<file path="config.mk">
export PLATFORM = ihp-sg13g2
export DESIGN_NAME = divu_sequencer
export DESIGN_NICKNAME = d
export VERILOG_FILES = /design/src/rtl/divu_sequencer.sv
export SDC_FILE = /design/constraint.sdc
export NUM_CORES = 1
export LEC_CHECK = 0
export ABC_AREA = 1
export BUFFER_PORTS_ARGS = -buffer_cell sg13g2_buf_2
export CAP_MARGIN = 20
export CORE_MARGIN = 20
export CORE_UTILIZATION = 40
export DETAILED_ROUTE_END_ITERATION = 8
export PLACE_DENSITY_LB_ADDON = 0.12
export REMOVE_ABC_BUFFERS = 1
export SYNTH_ARGS = -nofsm -noshare
export SYNTH_HDL_FRONTEND = slang
export SYNTH_SLANG_ARGS = --single-unit
</file>
<file path="constraint.sdc">
create_clock -name clk -period 2.7 [get_ports clk]
set_clock_uncertainty 0.2 [all_clocks]
set_input_delay 0.405 -clock clk [delete_from_list [all_inputs] [get_ports clk]]
set_output_delay 0.405 -clock clk [all_outputs]
set_load 0.05 [all_outputs]
</file>
<file path="src/rtl/divu_sequencer.sv">
// Sequencer for an external unsigned divider: runs the DIVU opcode sequence,
// keeps the HI/LO result pair and answers DIVU/MFHI/MFLO over valid/ready.
module divu_sequencer #(
  parameter int unsigned DIV_CYCLES = 32'd34,
  parameter int unsigned OUT_WAIT   = 32'd1
) (
  input  logic        clk,
  input  logic        reset,
  input  logic        req_valid,
  output logic        req_ready,
  input  logic [5:0]  req_op,
  input  logic [31:0] req_a,
  input  logic [31:0] req_b,
  output logic        rsp_valid,
  input  logic        rsp_ready,
  output logic [31:0] rsp_data,
  output logic        rsp_err,
  output logic        rsp_dz,
  output logic [5:0]  div_signal,
  output logic [31:0] div_dataA,
  output logic [31:0] div_dataB,
  output logic        div_reset,
  input  logic [63:0] div_dataOut,
  output logic        busy
);

  localparam logic [5:0] OP_DIVU  = 6'b011011;
  localparam logic [5:0] OP_MFHI  = 6'b010000;
  localparam logic [5:0] OP_MFLO  = 6'b010010;
  localparam logic [5:0] SIG_OUT  = 6'b111111;
  localparam logic [5:0] SIG_NONE = 6'b000000;
  localparam logic [6:0] ITER_LAST = 7'(DIV_CYCLES - 32'd1);
  localparam logic [6:0] OUT_LAST  = 7'(OUT_WAIT - 32'd1);

  typedef enum logic [2:0] {
    S_IDLE   = 3'd0,
    S_CLEAR  = 3'd1,
    S_ITER   = 3'd2,
    S_RESULT = 3'd3,
    S_RESP   = 3'd4
  } state_e;

  state_e      state_q, state_d;
  logic [6:0]  cnt_q, cnt_d;
  logic [31:0] hi_q, hi_d, lo_q, lo_d;
  logic [31:0] rsp_data_q, rsp_data_d, div_a_q, div_a_d, div_b_q, div_b_d;
  logic        rsp_valid_q, rsp_valid_d, rsp_err_q, rsp_err_d, rsp_dz_q, rsp_dz_d;
  logic        div_reset_q, div_reset_d, busy_q, busy_d;
  logic [5:0]  div_signal_q, div_signal_d;
  logic        accept_s;

  assign req_ready  = (state_q == S_IDLE);
  assign accept_s   = req_valid && (state_q == S_IDLE);
  assign rsp_valid  = rsp_valid_q;
  assign rsp_data   = rsp_data_q;
  assign rsp_err    = rsp_err_q;
  assign rsp_dz     = rsp_dz_q;
  assign div_signal = div_signal_q;
  assign div_dataA  = div_a_q;
  assign div_dataB  = div_b_q;
  assign div_reset  = div_reset_q;
  assign busy       = busy_q;

  // State and datapath registers.
  always_ff @(posedge clk or negedge reset) begin
    if (!reset) begin
      state_q      <= S_IDLE;
      cnt_q        <= 7'd0;
      hi_q         <= 32'd0;
      lo_q         <= 32'd0;
      rsp_valid_q  <= 1'b0;
      rsp_data_q   <= 32'd0;
      rsp_err_q    <= 1'b0;
      rsp_dz_q     <= 1'b0;
      div_signal_q <= SIG_NONE;
      div_a_q      <= 32'd0;
      div_b_q      <= 32'd0;
      div_reset_q  <= 1'b1;
      busy_q       <= 1'b0;
    end else begin
      state_q      <= state_d;
      cnt_q        <= cnt_d;
      hi_q         <= hi_d;
      lo_q         <= lo_d;
      rsp_valid_q  <= rsp_valid_d;
      rsp_data_q   <= rsp_data_d;
      rsp_err_q    <= rsp_err_d;
      rsp_dz_q     <= rsp_dz_d;
      div_signal_q <= div_signal_d;
      div_a_q      <= div_a_d;
      div_b_q      <= div_b_d;
      div_reset_q  <= div_reset_d;
      busy_q       <= busy_d;
    end
  end

  // Next-state logic.
  always_comb begin
    state_d = state_q;
    case (state_q)
      S_IDLE: begin
        if (!accept_s) state_d = S_IDLE;
        else if (req_op == OP_DIVU && req_b != 32'd0) state_d = S_CLEAR;
        else state_d = S_RESP;
      end
      S_CLEAR:  state_d = S_ITER;
      S_ITER: begin
        if (cnt_q == ITER_LAST) state_d = S_RESULT;
        else state_d = S_ITER;
      end
      S_RESULT: begin
        if (cnt_q == OUT_LAST) state_d = S_RESP;
        else state_d = S_RESULT;
      end
      S_RESP: begin
        if (rsp_ready) state_d = S_IDLE;
        else state_d = S_RESP;
      end
      default: state_d = S_IDLE;
    endcase
  end

  // Output/datapath values; outputs are registered from the upcoming state.
  always_comb begin
    cnt_d       = cnt_q;
    hi_d        = hi_q;
    lo_d        = lo_q;
    rsp_data_d  = rsp_data_q;
    rsp_err_d   = rsp_err_q;
    rsp_dz_d    = rsp_dz_q;
    div_a_d     = div_a_q;
    div_b_d     = div_b_q;
    rsp_valid_d = (state_d == S_RESP);
    busy_d      = (state_d != S_IDLE);
    div_reset_d = (state_d == S_CLEAR);
    case (state_d)
      S_ITER:   div_signal_d = OP_DIVU;
      S_RESULT: div_signal_d = SIG_OUT;
      default:  div_signal_d = SIG_NONE;
    endcase
    case (state_q)
      S_IDLE: begin
        if (accept_s) begin
          rsp_err_d = 1'b0;
          rsp_dz_d  = 1'b0;
          case (req_op)
            OP_DIVU: begin
              if (req_b != 32'd0) begin
                div_a_d = req_a;
                div_b_d = req_b;
              end else begin
                // Divide by zero never starts the divider; result is fixed.
                lo_d       = 32'hFFFF_FFFF;
                hi_d       = req_a;
                rsp_data_d = 32'hFFFF_FFFF;
                rsp_dz_d   = 1'b1;
              end
            end
            OP_MFHI: rsp_data_d = hi_q;
            OP_MFLO: rsp_data_d = lo_q;
            default: begin
              rsp_data_d = 32'd0;
              rsp_err_d  = 1'b1;
            end
          endcase
        end else begin
          cnt_d = cnt_q;
        end
      end
      S_CLEAR: cnt_d = 7'd0;
      S_ITER: begin
        if (cnt_q == ITER_LAST) cnt_d = 7'd0;
        else cnt_d = cnt_q + 7'd1;
      end
      S_RESULT: begin
        if (cnt_q == OUT_LAST) begin
          cnt_d      = 7'd0;
          lo_d       = div_dataOut[63:32];
          hi_d       = div_dataOut[31:0];
          rsp_data_d = div_dataOut[63:32];
        end else begin
          cnt_d = cnt_q + 7'd1;
        end
      end
      S_RESP: begin
        if (rsp_ready) begin
          rsp_err_d = 1'b0;
          rsp_dz_d  = 1'b0;
        end else begin
          rsp_err_d = rsp_err_q;
          rsp_dz_d  = rsp_dz_q;
        end
      end
      default: cnt_d = 7'd0;
    endcase
  end

endmodule

</file>
After elaboration in Yosys (flattened, before gate mapping) --
Index checks and enable logic that the tools add are counted.
Word-level totals: memories 0, memory bits (read-only) 0, output and inout bits 108, register bits 181, RAM bits 0, latch bits 0
Cells by class: eq/ne operators 18, order comparisons 0, bitwise operators 0, multipliers 0, reductions and logical operators 14, divide/modulo/power cells 0, $add $sub $neg 1, shift-type cells 0, mux-type cells 31
Operators by type and width (number):
- 32-bit 2-to-1 mux | 9
- 32-bit case mux with 2 select lines | 3
- 32-bit case mux with 3 select lines | 1
- 32-bit nonzero test | 1
- 7-bit case mux with 3 select lines | 1
- 6-bit by 5-bit == test with 1-bit output (second input constant) | 3
- 3-bit case mux with 5 select lines | 1
- 7-bit 2-to-1 mux | 2
- 3-bit by 2-bit == test with 1-bit output (second input constant) | 4
- 3-bit 2-to-1 mux | 4
- 6-bit case mux with 2 select lines | 1
- 4-bit AND reduction | 2
- 7-bit by 1-bit adder with 7-bit output (second input constant) | 1
- 7-bit by 6-bit == test with 1-bit output (second input constant) | 1
- 7-bit zero test | 1
- 1-bit 2-to-1 mux | 7
- 3-bit by 1-bit == test with 1-bit output (second input constant) | 2
- 3-bit == test (second input constant) | 2
- 2-bit != test (second input constant) | 3
- 5-bit AND reduction | 1
- 2-bit by 1-bit != test with 1-bit output (second input constant) | 2
- 1-bit case mux with 2 select lines | 2
- 2-bit nonzero test | 2
- 3-bit zero test | 1
- 6 further kinds | 7

Logic depth before layout (Yosys ltp) --
Gate-level depths: netlist (run 1).
depth in word-level cells 7, depth in mapped cells 12, mapped depth without buffers 10

Least setup slack after synthesis (run 1) --
OpenSTA, ideal clock, no wires.
path kind register to register, start point reg, netlist name div_signal[4], end point reg div_a_q[0], in the netlist div_dataA[0], path buffers 3, cell stages (with the launch flop) 11, required time 2373 ps, setup time 127 ps, path slack 1141 ps, clock period less this slack 1559 ps, arrival time 1232 ps, cells stage by stage dfrbpq_1 -> nor2_2 -> inv_4 -> nor2_2 -> nand2_2 -> nor3_2 -> buf_4 -> buf_16 -> buf_8 -> nand2_1 -> o21ai_1
RTL lines:
- end signal: assignment | RTL line 90 | div_a_q <= div_a_d;
- end: declaration | RTL line 46 | logic [31:0] rsp_data_q, rsp_data_d, div_a_q, div_a_d, div_b_q, div_b_d;

Worst setup path after layout (run 1) --
start point in req_b[22], end point reg hi_q[28]
Between the ends: cells in the longest elaborated chain, start to end 3
Ends and longest elaborated chain:
- start: declaration | RTL line 13 | input logic [31:0] req_b,
- 32-bit nonzero test | RTL line 148 | if (req_b != 32'd0) begin
- 2-bit != test (no source line)
- 5-bit AND reduction (no source line)
- end signal: assignment | RTL line 83 | hi_q <= hi_d;
- end: declaration | RTL line 45 | logic [31:0] hi_q, hi_d, lo_q, lo_d;
No other way between the ends. A chain may end at the register's enable or synchronous reset.

==> results of run 1 <==
## final timing paths
check	start	to	slack [ps]
setup / recovery	req_b[22]	hi_q[28]	530
hold / removal	req_a[0]	div_dataA[0]	20
setup reg to reg	div_signal[4]	div_dataB[22]	600
hold reg to reg	rsp_data[7]	rsp_data[7]	80
max in group asynchronous	reset	div_dataB[18]	1460
min in group asynchronous	reset	div_dataA[14]	130
## cells by family after synthesis
group | count (synthesis)
simple gates | 653
buf+inv | 183
flops | 175
compound gates | 78
mux | 25
## where the power goes
part	switching [W]	internal, W
logic	0.000852	0.000480
clock network	0.000857	0.00177
registers	0.000234	0.00438
total	0.00194	0.00664
## critical path, delay by kind of cell
kind,cells,cell delay (ps)
buffers and inverters,4,800
and+or+nand+nor,10,1010
## routing by layer
layer,global-route usage (%),share of wire [%]
Metal2,20.4,52
Metal3,14.7,47
Metal4,0.134,1.1
Metal5,0,0
## layout make-up
| class | count | area [µm²] | share of cell area, % |
|---|---|---|---|
| clock buffers | 49 | 1500 | 7.13 |
| flip-flops and latches | 175 | 8570 | 40.7 |
| inverters | 117 | 644 | 3.06 |
| repair buffers | 426 | 4100 | 19.5 |
| multi-input cells | 756 | 6180 | 29.3 |
| clock inverters | 15 | 81.6 | 0.387 |
## registers in the layout (all words and copies together), names as in the netlist
signal,count
div_reset,1
busy,1
rsp_data,32
div_dataB,32
state_q,1
cnt_q,7
div_dataA,32
div_signal,2
rsp_valid,1
hi_q,32
rsp_dz,1
rsp_err,1
lo_q,32
## through the flow
step           cell area (µm²)  util, %  total power (W)  worst slack (ps)  TNS, ps
6_report                 21100     53.1          0.00858               530        0
5_1_grt                  21100     53.1          0.00893               357        0
4_1_cts                  21100     53.1          0.00864               520        0
3_5_place_dp             18500     46.6          0.00594               461        0
3_3_place_gp             18500     46.6          0.00592               519        0
2_1_floorplan            15400        -          0.00541             -1280  -174070
## cells in the final DEF (no fill, tap or decap)
cell / n
nand4_1: 1
nand2_1: 407
nand2b_1: 1
nor3_1: 14
nor2b_2: 1
buf_8: 33
inv_4: 1
and2_1: 1
dfrbpq_1: 175
nor2_1: 113
mux2_1: 25
dlygate4sd3_1: 61
inv_1: 130
nor4_1: 1
nand3_1: 70
inv_2: 1
buf_2: 252
nor2_2: 5
o21ai_1: 67
nor3_2: 1
nor2b_1: 34
a221oi_1: 1
nand2_2: 4
a21oi_1: 10
buf_16: 16
buf_1: 113
==> reports/results.ini, run 1 <==
[sta]
slew_headroom_pct = 84.7
drv_fanout = 1
rsz0062_at_grt = false
finalHoldViolations = 0
finalSetupViolCount = 0
slew_violations = 0
hold-worst-slack_ps = 23.7
tightest_slew_ps = 384
timing.final.crit_share_pct = 80.4
min_period_ps = 2170
fmax_mhz = 461

[status]
outcome = complete, but fails checks
violations = fanout limit

[synth]
ys.flop_type = dfrbpq_1
netlist_top_cells_count = nand2_1 (407), dfrbpq_1 (175), inv_1 (115), nor2_1 (113), nand3_1 (70)
synthXorXnorAreaFrac_pct = 0
synth-seq-area-share_pct = 52.3
netlist_instances = 1114
ys_top_cells_by_area = dfrbpq_1 (52%), nand2_1 (18%), nor2_1 (5.0%)
synth_warnings = 1
synth_most_common_cell = nand2_1
syn-cell-area_um2 = 16400
yosysTopAreaCellShare_pct = 52.3
synth_compound_area_share_pct = 4.35
ys_types = 26
avgSynthCellArea_um2 = 14.7
synth_largest_area_cell = dfrbpq_1
synth_mux_area_share_pct = 2.76
synth_comb_area_leader = simple AND/OR/NAND/NOR gates
synthSimpleGateAreaFrac_pct = 30.5
ys_ff_latch = 175

[routing]
drtIter0Drc = 325
wl_metal2_um = 20100
wirelength_um = 38500
routed-wl-metal3_um = 18000
routed_via_density = 5.20
antenna_left = 0
wl_metal4_um = 427
drt_pass1_iterations = 4
drc = 0
num_vias = 7994
detail_route.wl_per_cell_um = 25.0

[power]
leakage_nw = 1290
p_per_area_nw_per_um2 = 407
peakVddDrop_v = 0.00555

[die]
n_tap_cell = 0
core-area_um2 = 39700
rows = 52
die_w_um = 243
dieArea_um2 = 58800
start_util_pct = 41.3
die_h_um = 243
io_pins = 246

[worst_setup_path]
critPathKind = input port to flop
crit_chain = dlygate4sd3_1, buf_2, nor2_1, nand2_1, nor2_1, nand2_1, nor2_2, nand2_1, nand2_1, nand2_1, buf_1, buf_1, nand2_1, nand2_1
path_common_cell = nand2_1
cp_max_fo = 8
slowest_stage = dlygate4sd3_1
cp.required_ps = 2750
cp-start-kind = input port
reg2reg_depth = 10
cp-end-kind = flop
arrival_ps = 2220
cpPeakStageDelay_ps = 360

[cts]
clkLatencyLatePin_ps = 370
cts_resized = 0
clock_path_buffers = 3
cts_htree_levels = 5
cts.sink_count = 175
cts_tree = built
cts.reportedPaths.clkPinSlew_ps = 30
cts_buffers = 49
cts_root_buffer = buf_8
cts_hold_buf = 61
cts_setup_buffers = 0

[finish]
nets = 1663
instances_no_fill = 1538
layout-drive-gt1-share_pct = 20.4
fillers = 2331
area_growth_pct = 28.5
antennaDiodeCount = 0

[global_route]
grt_overflow = 0
grt_pass1_vias = 8601
grt_use_total_pct = 8.67
antenna_found_initial = 0
grt_max_degree = 17
grt_pass1_wl_um = 58700

[worst_hold_path]
holdPathStages = 3
hold_path.class = input port to flop

[place]
dp_cells = 1413
dp_hpwl_um = 30100
gp_congestion = 0.578
portBuffers = 245

[flow_run]
drv_cap = 0

Power figures use the tool's default switching activity.
==> run 2, diff against run 1 <==
clock period = 1.86 ns   (was 2.7 ns; I/O delays follow)
==> reports/results.ini, run 2 (synthesized netlist as in run 1, its figures left out) <==
[status]
outcome = complete, but fails checks
violations = fanout limit

[place]
dp_cells = 1434
gp_congestion = 0.573
dp_hpwl_um = 30400
portBuffers = 245

[global_route]
grt.busiest_layer = Metal2
grt_use_total_pct = 8.79
grt_pass1_wl_um = 59500
metal3_usage_pct = 14.3
grt_max_degree = 17
gr-usage-metal2_pct = 21.6
use_metal4_pct = 0
grt_overflow = 0
grt_pass1_vias = 8689
antenna_found_initial = 0

[power]
pwr-share-clk_pct = 30.3
pwr-share-seq_pct = 53.3
p_switching_w = 0.00283
pwr-share-comb_pct = 16.4
p_per_area_nw_per_um2 = 564
leakage_nw = 1250
peakVddDrop_v = 0.0120
intPower_w = 0.00974
swShare_pct = 22.5

[cts]
clkLatencyLatePin_ps = 370
cts.sink_count = 175
cts.reportedPaths.clkPinSlew_ps = 30
cts_root_buffer = buf_8
cts_htree_levels = 5
cts_tree = built
clock_path_buffers = 3
cts_buffers = 49

[sta]
slew_headroom_pct = 90.6
slew_violations = 0
fmax_mhz = 575
min_period_ps = 1740
timing.final.crit_share_pct = 93.6
finalSetupViolCount = 0
drv_fanout = 1
tightest_slew_ps = 236
rsz0062_at_grt = false
finalHoldViolations = 0

[worst_hold_path]
hold_path.class = input port to flop
holdPathStages = 4
min-delay-start = div_dataOut[14]
min_to = hi_q[14]

[finish]
fillers = 2204
layout-drive-gt1-share_pct = 23.0
fin_util_pct = 56.2
nets = 1730
instances_no_fill = 1605
area_growth_pct = 36.0
antennaDiodeCount = 0
mostFrequentLayoutCell = nand2_1
layout_common_cells = nand2_1 (405), buf_2 (279), dfrbpq_1 (175)

[die]
core-area_um2 = 39700
die_h_um = 243
n_tap_cell = 0
rows = 52
io_pins = 246
dieArea_um2 = 58800
die_w_um = 243
start_util_pct = 41.3

[routing]
drt_pass1_iterations = 4
antenna_left = 0
drc = 0
num_vias = 8268
detail_route.wl_per_cell_um = 24.7
routed_via_density = 5.15
wirelength_um = 39600
drtIter0Drc = 278

[worst_setup_path]
crit_chain = dlygate4sd3_1, buf_2, nor2_1, nand2_1, nor2_1, nand2_2, nor2_2, nand2_1, nand2_2, buf_2, buf_1, nand3_1, nand2_1
path_buf_inv = 4
reg2reg_depth = 9
path_common_cell = nand2_1
cp_max_fo = 8
cp-end-kind = flop
r2r_end = hi_q[28]
cp-start-kind = input port
regToRegStartpoint = div_signal[4]
arrival_ps = 1790
ff2ff_setup_slack_ps = 190
cp.required_ps = 1910
critPathKind = input port to flop
cp_top_family = buffers and inverters
slowest_stage = dlygate4sd3_1
cpPeakStageDelay_ps = 380

[flow_run]
drv_cap = 0

-- run 2: changes by cell type in the layout (fill, tap and decap cells not counted), sizes merged --
cell,change
dlygate4sd3,+42
buf,+25
-- run 2: what timing repair did --
action	in CTS	in global routing
endpoints found under the setup margin	0	112
hold endpoints to repair	110	0
gates resized for setup	0	6
hold buffers	103	0
setup buffers	0	4
-- run 2: per-stage QoR --
step	cell area, µm²	worst slack [ps]	power, W	setup TNS (ps)	hold WS [ps]
floorplan	15400	-2120	0.00785	-312720	66.0
detailed placement	19000	35.3	0.00867	0	77.6
global route	22300	5.94	0.0131	0	4.92
global placement	19000	60.9	0.00865	0	75.0
CTS	22200	55.1	0.0126	0	0.306
finish	22300	120	0.0126	0	14.7
-- run 2: how the worst max path moves through the flow --
| stage | start | end | slack [ps] | cells past startpoint |
|---|---|---|---|---|
| after global routing | req_b[26] | hi_q[10] | 6 | 14 |
| after detailed placement | req_b[22] | div_dataA[7] | 40 | 12 |
| final | req_b[26] | lo_q[5] | 120 | 13 |
| after global placement | req_b[31] | hi_q[28] | 60 | 13 |
| after CTS | div_signal[4] | hi_q[28] | 60 | 9 |
| after floorplan | div_signal[4] | div_dataA[24] | -2120 | 6 |
-- run 2: routing by layer --
layer / wire length (µm) / share of wire, %
Metal5: 0 / 0
Metal4: 422 / 1.1
Metal3: 17900 / 45
Metal2: 21400 / 54
-- run 2: worst register-to-register path, delay by kind of cell (launching register included) --
family                 cells  stage delay [ps]
AND/OR/NAND/NOR            6              680
buffers and inverters      3              430
flip-flops                 1              230
-- run 2: cell type report --
type | count | area, µm² | share of cell area (%)
Sequential cell | 175 | 8570 | 38.4
Multi-Input combinational cell | 756 | 6190 | 27.7
Timing Repair Buffer | 493 | 5320 | 23.8
Clock buffer | 49 | 1500 | 6.74
Inverter | 117 | 644 | 2.89
Clock inverter | 15 | 81.6 | 0.366
-- run 2: power by group through the flow --
stage | sequential [W] | combinational [W] | clock (W)
final | 0.00670 | 0.00207 | 0.00381
after global routing | 0.00678 | 0.00227 | 0.00402
after CTS | 0.00671 | 0.00208 | 0.00386
after detailed placement | 0.00673 | 0.00194 | 0
after global placement | 0.00673 | 0.00191 | 0
after floorplan | 0.00717 | 0.000684 | 0
==> run 3, diff against run 2 <==
ABC_AREA = unset   (was 1)
CTS_BUF_LIST = sg13g2_buf_16   (was unset)
==> reports/results.ini, run 3 <==
[worst_setup_path]
cp-start-kind = input port
cp-end-kind = flop
critPathKind = input port to flop
cp_max_fo = 8
cp.required_ps = 1830
arrival_ps = 1790

[routing]
drtIter0Drc = 230
drc = 0
wirelength_um = 35100
detail_route.wl_per_cell_um = 31.7
antenna_left = 0
routed_via_density = 5.84
drt_pass1_iterations = 4
num_vias = 6460

[die]
start_util_pct = 41.0
dieArea_um2 = 56300
rows = 51
die_h_um = 237
io_pins = 246
core-area_um2 = 37900
die_w_um = 237
n_tap_cell = 0

[sta]
timing.final.crit_share_pct = 97.7
slew_headroom_pct = 89.2
min_period_ps = 1820
drv_fanout = 1
tns_ps = 0
tightest_slew_ps = 272
finalSetupViolCount = 0
slew_violations = 0
finalHoldViolations = 0
hold-worst-slack_ps = 56.8
rsz0062_at_grt = false
fmax_mhz = 550

[global_route]
grt_use_total_pct = 8.24
grt_max_degree = 17
antenna_found_initial = 0
grt_overflow = 0
grt_pass1_wl_um = 52600
grt_pass1_vias = 7248

[synth]
netlist_top_cells_count = mux2_1 (219), dfrbpq_1 (175), a21oi_1 (38), nand2_1 (38), nor2_1 (37)
synth_warnings = 1
avgSynthCellArea_um2 = 23.0
ys_types = 31
ys_top_cells_by_area = dfrbpq_1 (55%), mux2_1 (26%), buf_16 (2.3%)
syn-cell-area_um2 = 15600
ys.flop_type = dfrbpq_1
synth_most_common_cell = mux2_1
ys_ff_latch = 175
yosysTopAreaCellShare_pct = 55.1
synth_largest_area_cell = dfrbpq_1
synth-seq-area-share_pct = 55.1
netlist_instances = 676

[place]
dpl_cell_area_um2 = 17900
dp_hpwl_um = 27500
portBuffers = 245
gp_congestion = 0.629

[power]
swShare_pct = 17.9
pwr-share-seq_pct = 47.1
pwr-share-comb_pct = 9.8
pwr-share-clk_pct = 43.1
p_switching_w = 0.00219
leakage_nw = 1230
peakVddDrop_v = 0.0119
intPower_w = 0.0101
p_per_area_nw_per_um2 = 573

[cts]
cts_tree = built
cts_htree_levels = 5
cts.sink_count = 175
cts_root_buffer = buf_16
cts_buffers = 49
clkLatencyLatePin_ps = 290
clock_path_buffers = 3
cts.reportedPaths.clkPinSlew_ps = 20

[finish]
nets = 1232
antennaDiodeCount = 0
fin_util_pct = 56.4
layout-drive-gt1-share_pct = 32.3
fin_area_um2 = 21400
mostFrequentLayoutCell = buf_2
fillers = 1941
layout_common_cells = buf_2 (260), mux2_1 (219), dfrbpq_1 (175)
area_growth_pct = 37.4

[status]
outcome = complete, but fails checks
violations = fanout limit

[worst_hold_path]
hold_path.class = input port to flop

[flow_run]
drv_cap = 0

run 3: power by group through the flow:
stage               Clock, W  Sequential (W)  Combinational, W
global placement           0         0.00580           0.00110
floorplan                  0         0.00606          0.000400
CTS                  0.00533         0.00578           0.00120
global route         0.00550         0.00580           0.00127
detailed placement         0         0.00580           0.00112
finish               0.00528         0.00577           0.00119
run 3: final timing paths:
kind	from	to	slack, ps	cells after the start
max in group asynchronous	reset	div_dataB[17]	870	4
worst max-delay path	req_b[27]	rsp_data[21]	40	10
worst min-delay path	rsp_ready	busy	60	3
min in group asynchronous	reset	lo_q[7]	170	2
worst min register to register	div_dataA[1]	div_dataA[1]	110	1
worst max register to register	div_signal[4]	hi_q[12]	200	6
run 3: cell families after synthesis:
| kind of cell | count (synthesis) | share of synthesized area, % |
|---|---|---|
| AOI/OAI and AO/OA | 57 | 3.39 |
| xor gates and xnor gates | 1 | 0.0932 |
| buffers and inverters | 62 | 6.15 |
| DFF | 175 | 55.1 |
| muxes | 225 | 26.3 |
| and+or+nand+nor | 156 | 9.02 |
run 3: metal layers:
layer   routed length, µm  track usage (%)  up-vias
Metal2              17700             19.1     3010
Metal3              17000             14.2       93
Metal1                  -                -     3355
Metal4                480           0.0857        2
Metal5                  3                0        -
run 3: worst max-delay path: stages:
cell and delay [ps]:
dlygate4sd3_1 370, buf_2 90, nor4_2 140, nand4_1 130
buf_2 110, o21ai_1 160, o21ai_1 130, buf_8 120
buf_4 110, mux2_1 140
run 3: per-stage QoR:
| stage | std cells | setup slack (ps) | power [W] |
|---|---|---|---|
| after floorplan | 622 | -2160 | 0.00646 |
| after global placement | 973 | 23.8 | 0.00690 |
| after detailed placement | 973 | -17.5 | 0.00692 |
| after CTS | 1101 | 12.3 | 0.0123 |
| after global routing | 1107 | 1.56 | 0.0126 |
| final | 1107 | 42.6 | 0.0123 |
run 3: area by class of cell:
type / instances / area, µm² / area share, %
Sequential cell: 175 / 8570 / 40.1
Inverter: 8 / 43.5 / 0.204
Timing Repair Buffer: 421 / 4400 / 20.6
Clock inverter: 15 / 81.6 / 0.382
Multi-Input combinational cell: 439 / 6070 / 28.4
Clock buffer: 49 / 2220 / 10.4
run 3: repair_timing:
action	4_1_cts	5_1_grt
hold endpoints to repair	64	0
hold buffers	64	0
resized for setup	0	9
setup buffers	0	6
endpoints found under the setup margin	0	147
